### config.mk
export PLATFORM = ihp-sg13g2
export DESIGN_NAME = demux_stream_1to2
export DESIGN_NICKNAME = d
export VERILOG_FILES = /design/src/rtl/demux_pkg.sv /design/src/rtl/demux_fifo.sv /design/src/rtl/demux_stream_1to2.sv
export SDC_FILE = /design/constraint.sdc
export NUM_CORES = 1
export LEC_CHECK = 0
export ABC_CLOCK_PERIOD_IN_PS = 1970
export BUFFER_PORTS_ARGS = -buffer_cell sg13g2_buf_2
export CAP_MARGIN = 20
export CORE_MARGIN = 35
export CORE_UTILIZATION = 63
export CTS_BUF_LIST = sg13g2_buf_4 sg13g2_buf_8 sg13g2_buf_16
export DETAILED_ROUTE_END_ITERATION = 6
export MAX_ROUTING_LAYER = Metal4
export PLACE_DENSITY = 0.95
export SYNTH_ARGS = -nofsm -noshare
export SYNTH_HDL_FRONTEND = slang
export SYNTH_SLANG_ARGS = --single-unit
### constraint.sdc
create_clock -name clk -period 1.97 [get_ports clk]
set_clock_uncertainty 0.15 [all_clocks]
set_input_delay 0.2955 -clock clk [delete_from_list [all_inputs] [get_ports clk]]
set_output_delay 0.2955 -clock clk [all_outputs]
set_load 0.05 [all_outputs]
### src/rtl/demux_pkg.sv
// Shared constants and FIFO state encoding for the 1-to-2 stream demux.
// DEMUX_STREAM_CNT_EN (in the top) enables the per-output pop counters sized by CNT_W.
package demux_pkg;

  localparam int unsigned DEF_WIDTH = 8;
  localparam int unsigned DEF_DEPTH = 4;
  localparam int unsigned CNT_W     = 16;

  typedef enum logic [1:0] {
    FIFO_EMPTY   = 2'd0,
    FIFO_PARTIAL = 2'd1,
    FIFO_FULL    = 2'd2
  } fifo_state_e;

endpackage

### src/rtl/demux_fifo.sv
// Single-clock FIFO with occupancy-derived EMPTY/PARTIAL/FULL state; DEPTH is a power of two.
// A push while FULL is dropped; a pop while FULL still drains a word.
module demux_fifo
  import demux_pkg::*;
#(
  parameter int unsigned WIDTH = DEF_WIDTH,
  parameter int unsigned DEPTH = DEF_DEPTH
) (
  input  logic                       clk,
  input  logic                       rst,
  input  logic                       push,
  input  logic                       pop,
  input  logic [WIDTH-1:0]           din,
  output logic [WIDTH-1:0]           dout,
  output logic                       full,
  output logic                       empty,
  output logic [$clog2(DEPTH+1)-1:0] count
);

  localparam int unsigned PTR_W = $clog2(DEPTH);
  localparam int unsigned OCC_W = $clog2(DEPTH + 1);

  logic [WIDTH-1:0] mem [DEPTH];
  logic [PTR_W-1:0] wr_ptr;
  logic [PTR_W-1:0] rd_ptr;
  logic [OCC_W-1:0] cnt_q;
  logic [OCC_W-1:0] cnt_d;
  fifo_state_e      state_q;
  fifo_state_e      state_d;
  logic             push_ok;
  logic             pop_ok;

  assign push_ok = push && (state_q != FIFO_FULL);
  assign pop_ok  = pop && (state_q != FIFO_EMPTY);

  // State, occupancy and pointer registers; pointers wrap naturally at DEPTH.
  always_ff @(posedge clk) begin
    if (rst) begin
      state_q <= FIFO_EMPTY;
      cnt_q   <= '0;
      wr_ptr  <= '0;
      rd_ptr  <= '0;
    end else begin
      state_q <= state_d;
      cnt_q   <= cnt_d;
      if (push_ok) wr_ptr <= wr_ptr + PTR_W'(1);
      if (pop_ok)  rd_ptr <= rd_ptr + PTR_W'(1);
    end
  end

  always_ff @(posedge clk) begin
    if (!rst && push_ok) mem[wr_ptr] <= din;
  end

  // Next occupancy and the state it implies.
  always_comb begin
    cnt_d   = cnt_q;
    state_d = state_q;
    case ({push_ok, pop_ok})
      2'b10:   cnt_d = cnt_q + OCC_W'(1);
      2'b01:   cnt_d = cnt_q - OCC_W'(1);
      default: cnt_d = cnt_q;
    endcase
    if (cnt_d == '0)                 state_d = FIFO_EMPTY;
    else if (cnt_d == OCC_W'(DEPTH)) state_d = FIFO_FULL;
    else                             state_d = FIFO_PARTIAL;
  end

  assign dout  = mem[rd_ptr];
  assign full  = (state_q == FIFO_FULL);
  assign empty = (state_q == FIFO_EMPTY);
  assign count = cnt_q;

endmodule

### src/rtl/demux_stream_1to2.sv
// Routes an input stream to one of two independently back-pressured output FIFOs by sel.
// Define DEMUX_STREAM_CNT_EN to add 16-bit per-output pop counters cnt0/cnt1.
module demux_stream_1to2
  import demux_pkg::*;
#(
  parameter int unsigned WIDTH = DEF_WIDTH,
  parameter int unsigned DEPTH = DEF_DEPTH
) (
  input  logic             clk,
  input  logic             rst,
  input  logic [WIDTH-1:0] d,
  input  logic             sel,
  input  logic             in_valid,
  output logic             in_ready,
  output logic [WIDTH-1:0] y0,
  output logic             y0_valid,
  input  logic             y0_ready,
  output logic [WIDTH-1:0] y1,
  output logic             y1_valid,
  input  logic             y1_ready
`ifdef DEMUX_STREAM_CNT_EN
  ,
  output logic [CNT_W-1:0] cnt0,
  output logic [CNT_W-1:0] cnt1
`endif
);

  localparam int unsigned OCC_W = $clog2(DEPTH + 1);

  logic             full0;
  logic             full1;
  logic             empty0;
  logic             empty1;
  logic [OCC_W-1:0] count0;
  logic [OCC_W-1:0] count1;
  logic [WIDTH-1:0] dout0;
  logic [WIDTH-1:0] dout1;
  logic             push0;
  logic             push1;
  logic             pop0;
  logic             pop1;

  // Acceptance looks only at the selected FIFO's registered fullness.
  assign in_ready = sel ? !full1 : !full0;
  assign push0    = in_valid && in_ready && !sel;
  assign push1    = in_valid && in_ready && sel;
  assign pop0     = y0_valid && y0_ready;
  assign pop1     = y1_valid && y1_ready;

  assign y0_valid = (count0 != '0);
  assign y1_valid = (count1 != '0);
  assign y0       = empty0 ? '0 : dout0;
  assign y1       = empty1 ? '0 : dout1;

  demux_fifo #(.WIDTH(WIDTH), .DEPTH(DEPTH)) u_fifo0 (
    .clk   (clk),
    .rst   (rst),
    .push  (push0),
    .pop   (pop0),
    .din   (d),
    .dout  (dout0),
    .full  (full0),
    .empty (empty0),
    .count (count0)
  );

  demux_fifo #(.WIDTH(WIDTH), .DEPTH(DEPTH)) u_fifo1 (
    .clk   (clk),
    .rst   (rst),
    .push  (push1),
    .pop   (pop1),
    .din   (d),
    .dout  (dout1),
    .full  (full1),
    .empty (empty1),
    .count (count1)
  );

`ifdef DEMUX_STREAM_CNT_EN
  // Free-running pop counters, wrapping at 2^CNT_W.
  always_ff @(posedge clk) begin
    if (rst) begin
      cnt0 <= '0;
      cnt1 <= '0;
    end else begin
      if (pop0) cnt0 <= cnt0 + CNT_W'(1);
      if (pop1) cnt1 <= cnt1 + CNT_W'(1);
    end
  end
`endif

endmodule

# Word-level counts from Yosys, hierarchy flattened
# Memories as Yosys holds them, arrays and structs flattened. A register that Yosys moved wholly into a read port is not among the register bits.
# Index checks and enable logic that the tools add are counted.
[totals] reg_bits=18 ram_bits=64 output_inout_bits=19 memories=2
[memory_table] memory="u_fifo0.mem" words=4 word_bits=8 rd=1 rd_clocked_by_memory_dff=1 write_ports=1 line_no="demux_fifo.sv:23" source="logic [WIDTH-1:0] mem [DEPTH];"
[memory_table] memory="u_fifo1.mem" words=4 word_bits=8 rd=1 rd_clocked_by_memory_dff=1 write_ports=1 line_no="demux_fifo.sv:23"
[classes] n_addsub=8 eq_ne=10 muxes=15 reduce_logical=25
[op_table] op="two-way mux 8 bit" n=2
[op_table] op="two-way mux 2 bit" n=6
[op_table] op="one-hot mux 3 bit (2 select lines)" n=2
[op_table] op="logical AND 1 bit" n=11
[op_table] op="adder 2 x 1 -> 2 bit, second input constant" n=4
[op_table] op="equality test 2 bit, second input constant" n=4
[op_table] op="adder 3 x 1 -> 3 bit, second input constant" n=2
[op_table] op="equality test 3 bit, second input constant" n=2
[op_table] op="logical NOT 3 bit" n=2
[op_table] op="nonzero test 3 bit" n=2
[op_table] op="subtractor 3 x 1 -> 3 bit, second input constant" n=2
[op_table] op="two-way mux 1 bit" n=5
[op_table] op="equality test 2 x 1 -> 1 bit, second input constant" n=2
[op_table] op="logical NOT 1 bit" n=4
[op_table] op="logical NOT 2 bit" n=2
[op_table] op="inequality test 2 bit, second input constant" n=2
[op_table] op="nonzero test 2 bit" n=2
[op_table] op="OR reduction 2 bit" n=2

# Longest topological paths before layout
# Gate-level depths: netlist of run 1.
[logic_depth] word_depth=10 depth_mapped=6

# Cells and area by module
# From an unflattened synthesis of run 1, not the netlist that was laid out.
[hier_totals] cells_unflattened=305 hier_area_um2=7375.4
[by_module_without_submodules] mod="demux_fifo (u_fifo0)" n_inst=1 cells_each=140 area_per_inst_um2=3574.3 seq_area_each_um2=2106.5
[by_module_without_submodules] mod="demux_fifo (u_fifo1)" n_inst=1 cells_each=139 area_per_inst_um2=3565.2 seq_area_each_um2=2106.5
[by_module_without_submodules] mod="demux_stream_1to2" n_inst=1 cells_each=26 area_per_inst_um2=235.9 seq_area_each_um2=0.0

# Worst setup path after synthesis of run 1
# Ideal clock, no wire load.
[synth_timing] kind="register -> output" startpoint="register (tool-made name)" endpoint="output y0[0]" arrival_ns=1.023 required_ns=1.525 slack_ns=0.502 stages_incl_launch_ff=4 n_path_buf=1 cell_sequence="dfrbpq_1 -> buf_1 -> mux4_1 -> nor2b_1"
[synth_rtl] item="to (decl)" line_no="demux_stream_1to2.sv:15" source="output logic [WIDTH-1:0] y0,"

==> results of run 1 <==
-- per-stage QoR --
stage,instances,setup slack [ns],total power [mW],utilization (%),hold WS [ns]
final,453,0.1653,5.088,83.11,0.02225
after global routing,453,0.1039,5.235,83.11,0.03549
after CTS,453,0.002484,5.099,83.05,0.01062
after detailed placement,417,0.1463,3.268,74.50,0.1607
after global placement,417,0.2533,3.245,74.50,0.1580
after floorplan,390,0.5019,3.141,-,0.1431
-- power by group --
group	internal [mW]	switching, mW
Clock	1.26	0.550
Sequential	2.68	0.110
Combinational	0.274	0.218
Total	4.21	0.878
-- cells by family (layout without fill, tap and decap cells) --
| group | Yosys count | in the layout | synth area share, % |
|---|---|---|---|
| other | 1 | 86 | 0.09855 |
| multiplexers | 82 | 82 | 24.54 |
| XOR/XNOR | 15 | 15 | 2.956 |
| AND/OR/NAND/NOR | 83 | 83 | 10.62 |
| buffers and inverters | 19 | 82 | 2.045 |
| AO/OA/AOI/OAI | 19 | 19 | 2.538 |
| flip-flops | 86 | 86 | 57.21 |
-- sequential cells by signal, indices dropped and copies added, names as in the netlist, named ones only --
signal / cells
u_fifo0.mem: 32
u_fifo1.mem: 32
u_fifo0.count: 3
u_fifo1.count: 3
u_fifo0.rd_ptr: 2
u_fifo0.state_q: 2
u_fifo0.wr_ptr: 2
u_fifo1.rd_ptr: 2
u_fifo1.state_q: 2
u_fifo1.wr_ptr: 2
-- worst paths after layout --
kind,startpoint,to,slack (ns),cells past startpoint
worst max-delay path,flip-flop,y1[7],0.17,3
worst min-delay path,y0_ready,u_fifo0.state_q[0]$_SDFF_PP0_,0.02,5
worst max register to register,u_fifo1.state_q[0]$_SDFF_PP0_,u_fifo1.mem[3][4]$_DFFE_PP_,0.32,4
worst min register to register,u_fifo1.mem[1][2]$_DFFE_PP_,u_fifo1.mem[1][2]$_DFFE_PP_,0.17,1
-- cell type report --
class / instances / area, sq um / share of cell area, %
clock inverter: 10 / 54.43 / 0.5942
timing repair buffer: 49 / 495.3 / 5.407
inverter: 6 / 32.66 / 0.3565
clock buffer: 17 / 740.3 / 8.081
sequential: 86 / 4217 / 46.03
tie: 86 / 624.2 / 6.813
multi-input combinational: 199 / 2997 / 32.72
-- per-layer routing --
metal	global-route usage [%]	share of wire [%]
Metal2	15.83	57
Metal3	8.458	40
Metal4	0	3.1
Metal5	-	0
-- cells in the final DEF (no fill, tap or decap), types with 2 or more instances in the layout --
master / netlist / routed
nor2_1: 24 / 23
nand2_1: 10 / 10
nand3_1: 5 / 5
buf_16: 0 / 16
nor4_1: 3 / 3
xor2_1: 6 / 6
nor2b_2: 2 / 2
buf_2: 4 / 32
dfrbpq_1: 86 / 84
o21ai_1: 6 / 6
nand2b_1: 2 / 2
xnor2_1: 9 / 9
nor4_2: 3 / 3
nor2b_1: 17 / 17
tiehi: 1 / 86
dfrbpq_2: 0 / 2
buf_1: 8 / 8
a221oi_1: 2 / 2
inv_1: 6 / 16
dlygate4sd3_1: 0 / 9
and4_1: 4 / 4
mux4_1: 16 / 16
mux2_1: 66 / 66
and2_1: 5 / 5
a21oi_1: 10 / 10
nand4_1: 4 / 4
-- critical path, cell delays in order, from the launching register on --
cell and delay, ns:
dfrbpq_2 0.33, mux4_1 0.31, nor2b_1 0.09, buf_2 0.16
-- timing repair --
action | 4_1_cts | 5_1_grt
endpoints found under the setup margin | 0 | 15
hold buffers | 9 | 0
endpoints found under the hold margin | 67 | 0
resized for setup | 0 | 3
==> metrics.txt, run 1 <==
outcome finished with violations; failing checks fanout limit; CTS clk-pin slew, worst paths 0.04 ns; grt ovf 0; post-route cell area 0.009161 sq mm; crit start category flip-flop; CTS root buffer buf_4; CP Capture Type output pin; relative slew slack 72.51%; Routed Wire Length approximately 13000 um; postcts setup bufs 0; DPL Wire Length between 8000 and 9000 um; count leader, synth dfrbpq_1; top_reg_cell synth dfrbpq_1; # port buffers 32; max-capacitance violation count 0; DRC errors left 0; Vias/cell ~6; first-pass GRT wire length 20700 um; crit path max fanout 8; post-synth cell types 29; Fin Setup TNS 0 ns; RSZ-0062 raised after global routing false; Period minus WS final about 1.8 ns; synth top area cells dfrbpq_1 57%, mux2_1 16%, mux4_1 8.3%; Crit path arrival time ~1.4 ns; Final Max Tran Viols 0; synthesized area around 0.0074 sq mm; max frequency about 550 MHz; Cells after Synth just over 300; area grow syn2layout 24.39%; post-DR wirelength/cell around 30 um; core area approximately 0.011 sq mm; initial antenna violation count 0; n_taps 0; pwr/cell area about 560 mW/mm^2; #FFs+latches synth 86; H-tree depth 4; crit share post-route 91.61%; Diodes inserted 0; GPL Wtd Cong approximately 0.61; Worst Path Required 1.52 ns; top cells by count, synth 86 x dfrbpq_1, 66 x mux2_1, 24 x nor2_1; Area after DPL between 0.008 and 0.009 sq mm; crit path kind reg2out; Avg Inst Size Synth 24.15 sq um; Hold WC Path Type in2reg; Metal4 Routed Length approximately 410 um; share of cells above drive strength 1 around an eighth; num rows 27; TritonCTS Buffers 17; All-Layer GR Usage under 10%; buffer depth of the longest clock path 2; pin slew with the least headroom to its limit about 0.69 ns; number of global-route vias before repair 2912; # setup viols final 0; fillers between 300 and 400; CTS tree built; antenna-violating nets left 0; clk sinks between 80 and 90; wire length on Metal2 between 7000 and 8000 um; area leader, netlist dfrbpq_1; Static Leakage slightly below 200 nW; max-fanout violation count 1; nets around 460; Detailed Routing Iterations Pass 1 4; synthesis warning total 1; largest net degree at the start of global routing 17; final hold violations 0; die width 178.1 um; WL Metal3 5309 um; worst vdd ir ~4.2 mV; I/O pin total 33; Seq/Total Area, Yosys 57.21%; Clock Latency Late Sink between 0.4 and 0.5 ns; Die Ht around 180 um; Initial Util approximately two thirds; full die area ~0.032 sq mm; top cell type's share of synthesized area a little under three fifths; DRT iter0 DRCs 212; via count about 2700
Power figures use the tool's default switching activity.
==> inputs of run 2 (changes only) <==
Settings changed: BUFFER_PORTS_ARGS -buffer_cell sg13g2_buf_2 to -buffer_cell sg13g2_buf_4.
==> metrics.txt, run 2 (same netlist as run 1, synthesis figures left out) <==
top flop regs u_fifo0.mem (32), u_fifo1.mem (32); Slowest cell on crit path dfrbpq_2; Worst path max stage delay about 0.34 ns; Clock Latency Late Sink 0.46 ns; All-Layer GR Usage around 8%; CTS clk-pin slew, worst paths around 0.04 ns; failing checks fanout limit; crit path max fanout 8; GPL Wtd Cong between 0.6 and 0.7; worst vdd ir around 6.3 mV; CP Capture Type output pin; Final Max Tran Viols 0; Period minus WS final roughly 1.8 ns; share of cells above drive strength 1 between 10% and 20%; area grow syn2layout 26.71%; relative slew slack a little under three quarters; DPL Wire Length a little under 9000 um; TritonCTS Buffers 17; grt ovf 0; crit share post-route approximately nine tenths; max-fanout violation count 1; CTS tree built; post-route cell area a little over 0.009 sq mm; CP top delay family flip-flops; buffer depth of the longest clock path 2; core area 0.01102 sq mm; H-tree depth 4; CTS root buffer buf_4; DRT iter0 DRCs 139; via count 2729; pwr/cell area around 550 mW/mm^2; max frequency 568.0 MHz; die width between 150 and 200 um; first-pass GRT wire length 20940 um; commonest non-fill, non-tap cell in the layout tiehi; pin slew with the least headroom to its limit between 0.7 and 0.8 ns; Static Leakage 188.2 nW; crit path kind reg2out; Area after DPL 0.008386 sq mm; Die Ht between 150 and 200 um; Vias/cell about 6; n_taps 0; antenna-violating nets left 0; RSZ-0062 raised after global routing false; most frequent cells in the layout 86 x tiehi, 84 x dfrbpq_1, 66 x mux2_1, 33 x buf_4, 24 x nor2_1; full die area about 0.032 sq mm; Fin Setup TNS 0 ns; crit start category flip-flop; num rows 27; DRC errors left 0; nets 459; Routed Wire Length between 10000 and 15000 um; number of global-route vias before repair 2858; I/O pin total 33; Final Core Density a little over four fifths; Worst Path Required between 1.5 and 2 ns; Crit path arrival time 1.32 ns; Diodes inserted 0; initial antenna violation count 0; post-DR wirelength/cell a little under 30 um; # port buffers 32; Hold WC Path Type in2reg; Critical Path, Cell by Cell mux4_1 -> nor2b_1 -> buf_4; Critical path buffers and inverters 1; largest net degree at the start of global routing 17; final hold violations 0; # setup viols final 0; Detailed Routing Iterations Pass 1 4; clk sinks between 80 and 90; max-capacitance violation count 0; outcome finished with violations; Initial Util 66.81%
run 2: cell count changes in the layout (fill, tap and decap cells not counted):
cell / before / now
nor2_2: 1 / 0
nor2_1: 23 / 24
buf_2: 32 / 0
buf_4: 1 / 33
run 2: report_power, final:
group | total [mW] | internal (mW) | switching (mW)
Combinational | 0.516 | 0.295 | 0.221
Sequential | 2.79 | 2.68 | 0.113
Clock | 1.81 | 1.26 | 0.555
run 2: cell type report:
cell class | count | area, sq um
flip-flops and latches | 86 | 4217
clock buffers | 17 | 740.3
multi-input cells | 199 | 2994
repair buffers | 49 | 669.5
clock inverters | 10 | 54.43
tie cells | 86 | 624.2
fillers | 329 | 1691
inverters | 6 | 32.66
run 2: final timing paths:
kind,startpoint,end,slack (ns),cells after the start
worst max-delay path,flip-flop,y1[4],0.21,3
worst min-delay path,y0_ready,u_fifo0.state_q[0]$_SDFF_PP0_,0.03,5
worst max register to register,u_fifo1.state_q[0]$_SDFF_PP0_,u_fifo1.mem[3][0]$_DFFE_PP_,0.31,4
worst min register to register,u_fifo1.mem[0][6]$_DFFE_PP_,u_fifo1.mem[0][6]$_DFFE_PP_,0.17,1
run 2: stage by stage:
| step | setup slack, ns | cells | hold slack [ns] | total power, mW |
|---|---|---|---|---|
| after global placement | 0.2577 | 417 | 0.1578 | 3.268 |
| after global routing | 0.1049 | 453 | 0.0006846 | 5.264 |
| after CTS | 0.007395 | 453 | 0.01856 | 5.125 |
| after detailed placement | 0.1835 | 417 | 0.1593 | 3.297 |
| final | 0.2093 | 453 | 0.03072 | 5.119 |
| after floorplan | 0.5019 | 390 | 0.1431 | 3.141 |
run 2: worst register-to-register path, stage delays in order (launching register included):
cell and delay [ns]:
dfrbpq_1 0.20, nand2b_1 0.12, and2_1 0.18, nand4_1 0.63, mux2_1 0.26
run 2: per-layer routing:
layer	global-route usage (%)	vias up	wire [um]
Metal1	-	1387	-
Metal2	15.70	1287	7931
Metal3	8.547	55	5332
Metal4	0.1259	0	228
Metal5	-	-	0
run 2: what timing repair did:
item | CTS | global route
hold buffers | 9 | 0
hold endpoints to repair | 67 | 0
endpoints found under the setup margin | 0 | 11
gates resized for setup | 0 | 2
setup buffers | 0 | 0
==> inputs of run 3 (changes only) <==
Settings changed: GPL_TIMING_DRIVEN set to 0, PLACE_DENSITY 0.95 to 0.93.
==> metrics.txt, run 3 (same netlist as run 1, synthesis figures left out) <==
outcome finished with violations; failing checks fanout limit; Worst Path Required about 1.5 ns; DPL Wire Length 8558 um; Clock Latency Late Sink between 0.4 and 0.5 ns; crit start category flip-flop; max frequency between 500 and 600 MHz; Clk pwr share between 30% and 40%; Worst Slack Setup Final a little under 0.2 ns; DRT iter0 DRCs about 160; DRC errors left 0; RSZ-0062 raised after global routing false; post-route cell area 0.009391 sq mm; Hold WC Path Type in2reg; Critical Path, Cell by Cell buf_1 -> mux4_1 -> nor2b_1 -> buf_4; H-tree depth 4; Net Sw Frac between 10% and 20%; Routed Wire Length ~13000 um; most frequent cells in the layout 86 x tiehi, 84 x dfrbpq_1, 66 x mux2_1, 33 x buf_4, 24 x nor2_1; # setup viols final 0; max-fanout violation count 1; Setup WS pre-CTS between 0.2 and 0.25 ns; All-Layer GR Usage under 10%; Period minus WS final roughly 1.8 ns; Vias/cell between 6 and 7; share of cells above drive strength 1 a little over an eighth; Worst path max stage delay 0.24 ns; Crit path arrival time 1.33 ns; multi-input logic area between 0.002 and 0.003 sq mm; area grow syn2layout 27.52%; CP Capture Type output pin; core area 0.01102 sq mm; grt ovf 0; internal power 4.233 mW; I/O pin total 33; max-capacitance violation count 0; P_sw between 800 and 900 uW; Diodes inserted 0; largest net degree at the start of global routing 17; pin slew with the least headroom to its limit 0.6434 ns; worst vdd ir 5.909 mV; Reg2Reg Setup Slack around 0.30 ns; CTS root buffer buf_4; Critical path buffers and inverters 2; Static Leakage around 190 nW; crit path kind reg2out; hold_sp y0_ready; Area after DPL about 0.0085 sq mm; GPL Wtd Cong between 0.6 and 0.7; crit path max fanout 8; first-pass GRT wire length between 20000 and 25000 um; via count between 2000 and 3000; Logic pwr share between 10 and 15%; CTS tree built; Final Core Density approximately 85%; FF-to-FF Start u_fifo0.state_q[0]$_SDFF_PP0_; Die Ht 178.1 um; die width approximately 180 um; n_taps 0; num rows 27; postcts setup bufs 0; nets about 460; full die area about 0.032 sq mm; Final Max Tran Viols 0; number of global-route vias before repair 2959; final hold violations 0; Fin Setup TNS 0 ns; clk sinks 86; # port buffers 32; Initial Util 66.81%; antenna-violating nets left 0; initial antenna violation count 0; CP top delay family buffers and inverters; post-DR wirelength/cell about 29 um; CTS clk-pin slew, worst paths roughly 0.040 ns; buffer depth of the longest clock path 2; Slowest cell on crit path buf_1; TritonCTS Buffers 17; fillers just over 300; Detailed Routing Iterations Pass 1 4; commonest non-fill, non-tap cell in the layout tiehi; share of power burned in registers between 50 and 60%; pwr/cell area 544.7 mW/mm^2; top flop regs u_fifo0.mem (32), u_fifo1.mem (32); crit share post-route roughly nine tenths; Storage cell area about 0.0042 sq mm; relative slew slack ~74%
-- run 3: through the flow --
| stage | cells | hold slack, ns | total power [mW] |
|---|---|---|---|
| floorplan | 390 | 0.1431 | 3.141 |
| CTS | 458 | 0.02908 | 5.125 |
| global placement | 422 | 0.1581 | 3.268 |
| global route | 458 | 0.02889 | 5.270 |
| finish | 458 | 0.03857 | 5.115 |
| detailed placement | 424 | 0.1594 | 3.291 |
-- run 3: cell type report --
cell class              instances  share of cell area (%)
plain buffers                  11                   1.101
clock buffers                  17                   7.883
flip-flops and latches         86                   44.90
repair buffers                 43                   6.665
inverters                       6                  0.3478
clock inverters                10                  0.5796
tie cells                      86                   6.646
multi-input cells             199                   31.88
-- run 3: worst min-delay path: stages --
cell	delay [ns]
buf_4	0.06
nand2_1	0.04
nand3_1	0.10
nand2_1	0.07
a221oi_1	0.04
-- run 3: worst paths after layout --
| check | to | depth (start not counted) |
|---|---|---|
| max | y0[3] | 4 |
| min reg2reg | u_fifo0.mem[3][3]$_DFFE_PP_ | 1 |
| max reg2reg | u_fifo0.mem[1][1]$_DFFE_PP_ | 4 |
| min | u_fifo0.state_q[0]$_SDFF_PP0_ | 5 |
-- run 3: power groups by stage --
stage	Clock (mW)	Sequential [mW]	Combinational (mW)
after floorplan	0	2.76	0.380
after global placement	0	2.79	0.481
after detailed placement	0	2.80	0.495
after CTS	1.83	2.78	0.514
after global routing	1.91	2.80	0.557
final	1.81	2.79	0.517
-- run 3: metal layers --
metal	vias to the layer above	track usage (%)	wire, um
Metal1	1397	-	-
Metal2	1295	15.90	7642
Metal3	61	8.591	5377
Metal4	0	0.04195	338
Metal5	-	-	0
-- run 3: repair_timing --
| item | CTS | global route |
|---|---|---|
| hold buffers | 9 | 0 |
| pin swaps | 0 | 0 |
| hold endpoints to repair | 67 | 0 |
| setup endpoints to repair | 7 | 10 |
| gates resized for setup | 0 | 2 |
| cloned | 0 | 0 |
